<file path="config.mk">
export PLATFORM = asap7
export DESIGN_NAME = mcpu_lsu
export DESIGN_NICKNAME = d
export VERILOG_FILES = /design/src/rtl/mcpu_pkg.sv /design/src/rtl/mcpu_lsu_lane.sv /design/src/rtl/mcpu_lsu.sv
export SDC_FILE = /design/constraint.sdc
export NUM_CORES = 1
export LEC_CHECK = 0
export BUFFER_PORTS_ARGS = -buffer_cell BUFx2_ASAP7_75t_R
export CORE_UTILIZATION = 54
export CORNER = TC
export CTS_BUF_LIST = BUFx2_ASAP7_75t_R
export CTS_CLUSTER_DIAMETER = 8
export DETAILED_ROUTE_END_ITERATION = 12
export GPL_ROUTABILITY_DRIVEN = 0
export PLACE_DENSITY = 0.84
export SYNTH_ARGS = -nofsm -noshare
export SYNTH_HDL_FRONTEND = slang
export SYNTH_SLANG_ARGS = --single-unit
</file>
<file path="constraint.sdc">
# times in ps, capacitances in fF
create_clock -name clk -period 350 [get_ports clk]
set_input_delay 70 -clock clk [delete_from_list [all_inputs] [get_ports clk]]
set_output_delay 70 -clock clk [all_outputs]
set_load 2 [all_outputs]
</file>
<file path="src/rtl/mcpu_pkg.sv">
// mcpu_pkg: access size encodings, LSU state enum and lane-width helpers.
package mcpu_pkg;
    localparam int BYTE_W = 8;

    typedef enum logic [1:0] {SZ_BYTE = 2'b00, SZ_HALF = 2'b01, SZ_WORD = 2'b10, SZ_FULL = 2'b11} size_e;
    typedef enum logic [1:0] {IDLE, BUS, RESP} state_e;

    function automatic int lane_bits(input int data_w);
        return $clog2(data_w / BYTE_W);
    endfunction

    // Clamp log2(bytes) to the bus width so SZ_FULL on a 32-bit bus means word.
    function automatic logic [1:0] eff_size(input logic [1:0] s, input int lw);
        return (int'(s) > lw) ? 2'(lw) : s;
    endfunction
endpackage

</file>
<file path="src/rtl/mcpu_lsu_lane.sv">
// mcpu_lsu_lane: byte enables, store-data lane replication and load extraction/extension.
module mcpu_lsu_lane import mcpu_pkg::*; #(
    parameter int DATA_W = 32
) (
    input  logic [1:0]                      size,
    input  logic [lane_bits(DATA_W)-1:0]    lane,
    input  logic                            sgn,
    input  logic [DATA_W-1:0]               wdata,
    input  logic [DATA_W-1:0]               rdata_raw,
    output logic [DATA_W/BYTE_W-1:0]        be,
    output logic [DATA_W-1:0]               data_out,
    output logic [DATA_W-1:0]               rdata
);
    localparam int NB = DATA_W / BYTE_W;

    logic [DATA_W-1:0] sh;
    logic fill;
    int nb;

    always_comb begin
        nb = 1 << size;
        sh = rdata_raw >> {lane, 3'b000};
        fill = sgn & (size == 2'd0 ? sh[7] : size == 2'd1 ? sh[15] : size == 2'd2 ? sh[31] : sh[DATA_W-1]);
        data_out = size == 2'd0 ? {NB{wdata[7:0]}} :
                   size == 2'd1 ? {(NB/2){wdata[15:0]}} :
                   size == 2'd2 ? {(NB/4){wdata[31:0]}} : wdata;
        for (int i = 0; i < NB; i++) begin
            be[i] = i >= int'(lane) && i < int'(lane) + nb;
            rdata[i*BYTE_W +: BYTE_W] = i < nb ? sh[i*BYTE_W +: BYTE_W] : {BYTE_W{fill}};
        end
    end
endmodule

</file>
<file path="src/rtl/mcpu_lsu.sv">
// mcpu_lsu: single-outstanding load/store unit bridging the control FSM to the MIO bus.
// Define LSU_ALIGN_CHECK_EN to reject misaligned accesses with rsp_err instead of truncating the address.
module mcpu_lsu import mcpu_pkg::*; #(
    parameter int DATA_W  = 32,
    parameter int ADDR_W  = 32,
    parameter int TIMEOUT = 255
) (
    input  logic                     clk,
    input  logic                     rst,
    input  logic                     req_valid,
    output logic                     req_ready,
    input  logic                     req_we,
    input  logic [1:0]               req_size,
    input  logic                     req_signed,
    input  logic [ADDR_W-1:0]        req_addr,
    input  logic [DATA_W-1:0]        req_wdata,
    output logic                     rsp_valid,
    output logic [DATA_W-1:0]        rsp_rdata,
    output logic                     rsp_err,
    output logic                     busy,
    output logic [ADDR_W-1:0]        Addr_out,
    output logic [DATA_W-1:0]        Data_out,
    output logic                     mem_w,
    output logic [DATA_W/8-1:0]      be,
    output logic                     CPU_MIO,
    input  logic [DATA_W-1:0]        Data_in,
    input  logic                     MIO_ready
);
    localparam int NB = DATA_W / BYTE_W;
    localparam int LW = lane_bits(DATA_W);
    localparam int CW = TIMEOUT > 0 ? $clog2(TIMEOUT + 1) : 1;

    state_e state;
    logic [ADDR_W-1:0] a_q;
    logic [1:0] sz_q, sz_in;
    logic we_q, sg_q;
    logic [DATA_W-1:0] wd_q, ld;
    logic [LW-1:0] lmask;
    logic [CW-1:0] cnt, cnt_nxt;
    logic [NB-1:0] be_l;

    assign sz_in = eff_size(req_size, LW);
    assign lmask = ~({LW{1'b1}} << sz_in);
    assign cnt_nxt = cnt + 1'b1;
    assign req_ready = state == IDLE;
    assign busy = state != IDLE;
    assign Addr_out = {a_q[ADDR_W-1:LW], {LW{1'b0}}};
    assign be = CPU_MIO ? be_l : '0;
`ifdef LSU_ALIGN_CHECK_EN
    logic mis;
    assign mis = |(req_addr[LW-1:0] & lmask);
`endif

    mcpu_lsu_lane #(.DATA_W(DATA_W)) u_lane (
        .size      (sz_q),
        .lane      (a_q[LW-1:0]),
        .sgn       (sg_q),
        .wdata     (wd_q),
        .rdata_raw (Data_in),
        .be        (be_l),
        .data_out  (Data_out),
        .rdata     (ld)
    );

    always_ff @(posedge clk or negedge rst) begin
        if (!rst) begin
            state <= IDLE;
            a_q <= '0;
            sz_q <= '0;
            we_q <= 1'b0;
            sg_q <= 1'b0;
            wd_q <= '0;
            cnt <= '0;
            CPU_MIO <= 1'b0;
            mem_w <= 1'b0;
            rsp_valid <= 1'b0;
            rsp_err <= 1'b0;
            rsp_rdata <= '0;
        end else begin
            rsp_valid <= 1'b0;
            case (state)
                IDLE: if (req_valid) begin
`ifdef LSU_ALIGN_CHECK_EN
                    if (mis) begin
                        state <= RESP;
                        rsp_valid <= 1'b1;
                        rsp_err <= 1'b1;
                        rsp_rdata <= '0;
                    end else
`endif
                    begin
                        state <= BUS;
                        a_q <= {req_addr[ADDR_W-1:LW], req_addr[LW-1:0] & ~lmask};
                        sz_q <= sz_in;
                        we_q <= req_we;
                        sg_q <= req_signed;
                        wd_q <= req_wdata;
                        cnt <= '0;
                        CPU_MIO <= 1'b1;
                        mem_w <= req_we;
                    end
                end
                BUS: if (MIO_ready) begin
                    state <= RESP;
                    rsp_valid <= 1'b1;
                    rsp_err <= 1'b0;
                    rsp_rdata <= we_q ? '0 : ld;
                    CPU_MIO <= 1'b0;
                    mem_w <= 1'b0;
                end else if (TIMEOUT != 0 && int'(cnt_nxt) == TIMEOUT) begin
                    state <= RESP;
                    rsp_valid <= 1'b1;
                    rsp_err <= 1'b1;
                    rsp_rdata <= '0;
                    CPU_MIO <= 1'b0;
                    mem_w <= 1'b0;
                end else begin
                    cnt <= cnt_nxt;
                end
                default: state <= IDLE;
            endcase
        end
    end
endmodule
</file>
======== Word-level counts from Yosys, hierarchy flattened ========
Index checks and enable logic that the tools add are counted.
word-level totals
  output and inout bits ................... 106
  register bits ........................... 114
operators by class
  add/subtract/negate cells ............... 2
  magnitude comparators ................... 12
  eq/ne operators ......................... 7
  reductions and logical operators ........ 13
  multiplexer cells ....................... 32
  shift operators ......................... 3
  bitwise logic cells ..................... 4
operator list
  cell                  number
  $mux 32               5
  $lt 3x32->1 const A   4
  $lt 1x32->1 const A   2
  $lt 2x32->1 const A   2
  $mux 8                7
  $add 3x32->32         1
  $shl 1x2->32 const A  1
  $shr 32x5->32         1
  $pmux 8 s2            1
  $mux 1                11
  $add 8x1->8 const B   1
  $eq 8x1->1 const B    1
  $mux 2                4
  $ne 2x2->1 const B    3
  $reduce_and 2->1      3
  $reduce_bool 2->1     3
  $eq 2x1->1 const B    2
  $ge 1x2->1 const A    2
  $logic_not 2->1       2
  $mux 4                1
  $not 2->2             2
  $pmux 1 s2            2
  $pmux 2 s2            1
  $reduce_and 4->1      1
  other kinds (8)       10

======== Depth between registers and ports, before layout ========
  depth after elaboration ................. 7
  gate-level depth with buffers ........... 7
  gate-level depth less buffers ........... 6

======== By module ========
Synthesis repeated with hierarchy kept, for this count alone.
unflattened totals
  cells, all modules ...................... 723
  area total of the unflattened synthesis .. 94.726 um^2
by module, submodules not included
  module         area each (um^2)  cells each  times used
  mcpu_lsu       75.379            513         1
  mcpu_lsu_lane  19.348            210         1

======== Worst setup path after synthesis ========
Ideal clock, no wire load.
  path type ............................... reg2out
  start point ............................. reg a_q[0]
  end point ............................... out be[2]
  required time ........................... 280.0 ps
  arrival time ............................ 220.2 ps
  stages on the path, launching flop included .. 6
  path slack .............................. 59.8 ps
  cell sequence ........................... DFFASRHQNx1 BUFx2 BUFx2 OA211x2 INVx1 OA211x2
on the way
  longest elaborated chain between the ends .. 4
  elaborated cells between the ends (all ways) .. 5
  those cells by class .................... 1 x add/sub; 2 x order compare; 1 x mux; 1 x reduce/logical
RTL lines
  item                      RTL line             RTL
  start: declaration        mcpu_lsu.sv:34       logic [ADDR_W-1:0] a_q;
  start signal: assignment  mcpu_lsu.sv:93       a_q <= {req_addr[ADDR_W-1:LW], req_addr[LW-1:0] & ~lmask};
  $add 3x32->32             mcpu_lsu_lane.sv:28  be[i] = i >= int'(lane) && i < int'(lane) + nb;
  $lt 3x32->1               mcpu_lsu_lane.sv:28
  $logic_and 1x1->1 (*)     mcpu_lsu_lane.sv:28
  $mux 4 (*)                mcpu_lsu.sv:48       assign be = CPU_MIO ? be_l : '0;
  end: declaration          mcpu_lsu.sv:24       output logic [DATA_W/8-1:0] be,
Every way passes the cells marked *; elsewhere a longest branch is shown, timed or not.

======== Worst setup path in the final report ========
  start point ............................. reg sz_q[0]
  end point ............................... out Data_out[11]
on the way
  longest elaborated chain between the ends .. 2
RTL lines
  item                      RTL line             RTL
  start: declaration        mcpu_lsu.sv:35       logic [1:0] sz_q, sz_in;
  start signal: assignment  mcpu_lsu.sv:94       sz_q <= sz_in;
  $logic_not 2->1           mcpu_lsu_lane.sv:24  data_out = size == 2'd0 ? {NB{wdata[7:0]}} :
  $mux 32                   mcpu_lsu_lane.sv:24
  end: declaration          mcpu_lsu.sv:22       output logic [DATA_W-1:0] Data_out,
Every way passes these cells.

==> results.toml <==
[routing]
drt_wl_total_mm = 2.15
detail-route-antenna-nets = 0
vias_per_cell = 6.61
num_vias = 7216
wl_m3_mm = 1.02
wl_m4_um = 313
drc = 0
routedWlPerCell_um = 1.96
first_iter_violations = 236
firstDrtPassIters = 4
wl_m2_um = 673
top_layer_used = "M5"

[sta]
finalSetupViolCount = 16
hold_viol = 0
worst_slack_ps = -8.64
rsz0062_at_grt = "yes"
fin_tns_setup_ps = -74.8
slew_violations = 0
max_freq_mhz = 2790
final.min_clock_period_ps = 359
maxSlewHeadroom_pct = 58.1
worst_pin_slew_ps = 134
skew_ps = 7.40
final.period_utilization_pct = 102

[global_route]
grt_max_degree = 66
grt_pass1_vias = 6617
grt_pass1_wl_mm = 3.27
grt_usage_pct = 11.5
gr-total-overflow = 0

[clocking]
path_clk_slew_ps = 32
cts-root-buf = "BUFx2"
htreeDepth = 4
cts_buffers = 17
clockBufferDepth = 2
cts_tree = "done"
clock_latency_ps = 81
cts.sinks = 114

[final_layout]
mostFrequentLayoutCell = "BUFx2"
layout_common_cells = "235 x BUFx2, 122 x AO21x1, 114 x DFFASRHQNx1, 114 x TIEHIx1, 96 x INVx1"
syn2layout_area_growth_pct = 27.9
layout-drive-gt1-share_pct = 43.4
nNetsFinal = 1089
post-route-util_pct = 70.6
num_antenna_cells = 0

[synth]
synthCells = 668
yosysWarnings = 1
syn_area_per_cell_sq_um = 0.135
yosysSeqAreaShare_pct = 48.0
ys_types = 32
syn_area_sq_um = 89.9
ys_ff_latch = 114

[power]
finalPower_uw = 1960
switching_share_pct = 39.7
power_density_nw_per_um2 = 17000
seq_power_share_pct = 34.0
intPower_uw = 1180
p_comb_share_pct = 55.1
power.leakage_uw = 0.0802
peakVddDrop_mv = 4.33
p_switching_uw = 776
power.share.clock_pct = 10.9

[floorplan]
die_w_um = 14.9
rows = 47
dieArea_sq_um = 222
io-pin-count = 210
coreArea_sq_um = 163
die_h_um = 14.9
start_util_pct = 55.1

[setup_path]
crit_path_start_kind = "flip-flop"
arrival_ps = 289
worstSetupPathType = "flip-flop to output port"
path_max_fanout = 6
critPathCaptureType = "output port"
required_ps = 280

[place]
dp_hpwl_mm = 1.55
io_buffers = 207

[hold_path]
hold_class = "primary input to flip-flop"

[run_status]
status = "finished, violations left"
failed_checks = "setup timing"

[run]
maxCapViolations = 0
final timing paths:
| path | start | to | slack [ps] | depth (start not counted) |
|---|---|---|---|---|
| worst max register to register | sz_q[1] | rsp_rdata[8] | 37 | 8 |
| worst min register to register | cnt[5] | cnt[5] | 59 | 1 |
| max in group asynchronous | rst | a_q[14] | 217 | 3 |
| worst min-delay path | MIO_ready | rsp_err | 8 | 2 |
| worst max-delay path | sz_q[0] | Data_out[11] | -9 | 6 |
| min in group asynchronous | rst | wd_q[23] | 10 | 2 |
layout make-up:
| class | instances | area [sq um] |
|---|---|---|
| Fill cell | 849 | 48.0 |
| Sequential cell | 114 | 43.2 |
| Multi-Input combinational cell | 371 | 36.5 |
| Timing Repair Buffer | 263 | 20.8 |
| Tie cell | 116 | 5.07 |
| Inverter | 102 | 4.58 |
| Tap cell | 94 | 2.74 |
| Clock buffer | 19 | 1.39 |
| Clock inverter | 13 | 0.875 |
through the flow:
step                std cells  setup slack [ps]  cell area [sq um]  hold WS, ps
floorplan                 782              59.8               94.9         48.8
global placement         1017              47.1                108         61.3
detailed placement       1017              41.6                108         60.8
CTS                      1070             -6.31                113        0.115
global route             1092             -20.5                115         1.35
finish                   1092             -8.64                115         7.55
flip-flops by register name, summed over array words and instances (netlist names):
signal,cells
CPU_MIO,1
a_q,32
cnt,8
mem_w,1
rsp_err,1
rsp_rdata,32
rsp_valid,1
sg_q,1
state,2
sz_q,2
wd_q,32
we_q,1
power groups by stage:
| stage | combinational, uW | clock [uW] | sequential [uW] |
|---|---|---|---|
| floorplan | 759 | 0 | 658 |
| global route | 1120 | 227 | 673 |
| finish | 1080 | 212 | 666 |
| CTS | 1050 | 215 | 665 |
| detailed placement | 979 | 0 | 680 |
| global placement | 972 | 0 | 678 |
routing by layer:
metal / vias to the layer above / track usage [%]
M7: - / 0
M3: 623 / 21.6
M6: 0 / 0
M4: 144 / 5.95
M1: 2681 / -
M5: 0 / 5.53
M2: 3768 / 24.1
critical path, cell delays in order, from the launching register on:
cell and delay [ps]:
DFFASRHQNx1 74, BUFx3 31, NAND2x2 21, BUFx3 29, NAND2x1 12, OA21x2 19
BUFx2 21
synth_stat cells:
| cell | n | area share, % |
|---|---|---|
| TIELOx1 | 1 | 0.049 |
| BUFx6f | 2 | 0.32 |
| AND2x2 | 75 | 7.3 |
| AO221x1 | 16 | 2.6 |
| OA211x2 | 19 | 2.5 |
| XNOR2x2 | 1 | 0.18 |
| NAND2x1 | 27 | 2.6 |
| AOI22x1 | 1 | 0.16 |
| OR4x1 | 7 | 0.79 |
| BUFx3 | 4 | 0.39 |
| XOR2x2 | 1 | 0.18 |
| TIEHIx1 | 1 | 0.049 |
| AND2x4 | 2 | 0.32 |
| INVx1 | 98 | 4.8 |
| BUFx2 | 73 | 5.9 |
| AOI211x1 | 2 | 0.39 |
| NAND2x2 | 1 | 0.16 |
| AND3x4 | 1 | 0.23 |
| OR3x1 | 4 | 0.39 |
| AND3x1 | 7 | 0.68 |
| AOI21x1 | 4 | 0.52 |
| INVx2 | 4 | 0.26 |
| OAI21x1 | 7 | 0.91 |
| AO22x1 | 8 | 1.2 |
| OA21x2 | 19 | 2.2 |
| NOR3x1 | 1 | 0.18 |
| NOR2x1 | 23 | 2.2 |
| DFFASRHQNx1 | 114 | 48 |
| AO32x1 | 14 | 1.8 |
| AND4x1 | 1 | 0.11 |
| OR2x2 | 8 | 0.78 |
| AO21x1 | 122 | 12 |
cell families (layout without fill, tap and decap cells):
logic type,Yosys count,in the layout,share of synthesized area (%)
XOR/XNOR,2,2,0.357
buffers and inverters,181,397,11.7
AND/OR/NAND/NOR,157,157,15.8
other,2,116,0.0973
AO/OA/AOI/OAI,212,212,24.0
flip-flops,114,114,48.0
repair_timing:
item,in CTS,in global routing
gates cloned,4,1
setup endpoints to repair,25,25
pin swaps,3,1
setup buffers,11,7
resized for setup,33,10
hold endpoints to repair,12,14
hold buffers,6,14
(Power assumes the default switching activity.)
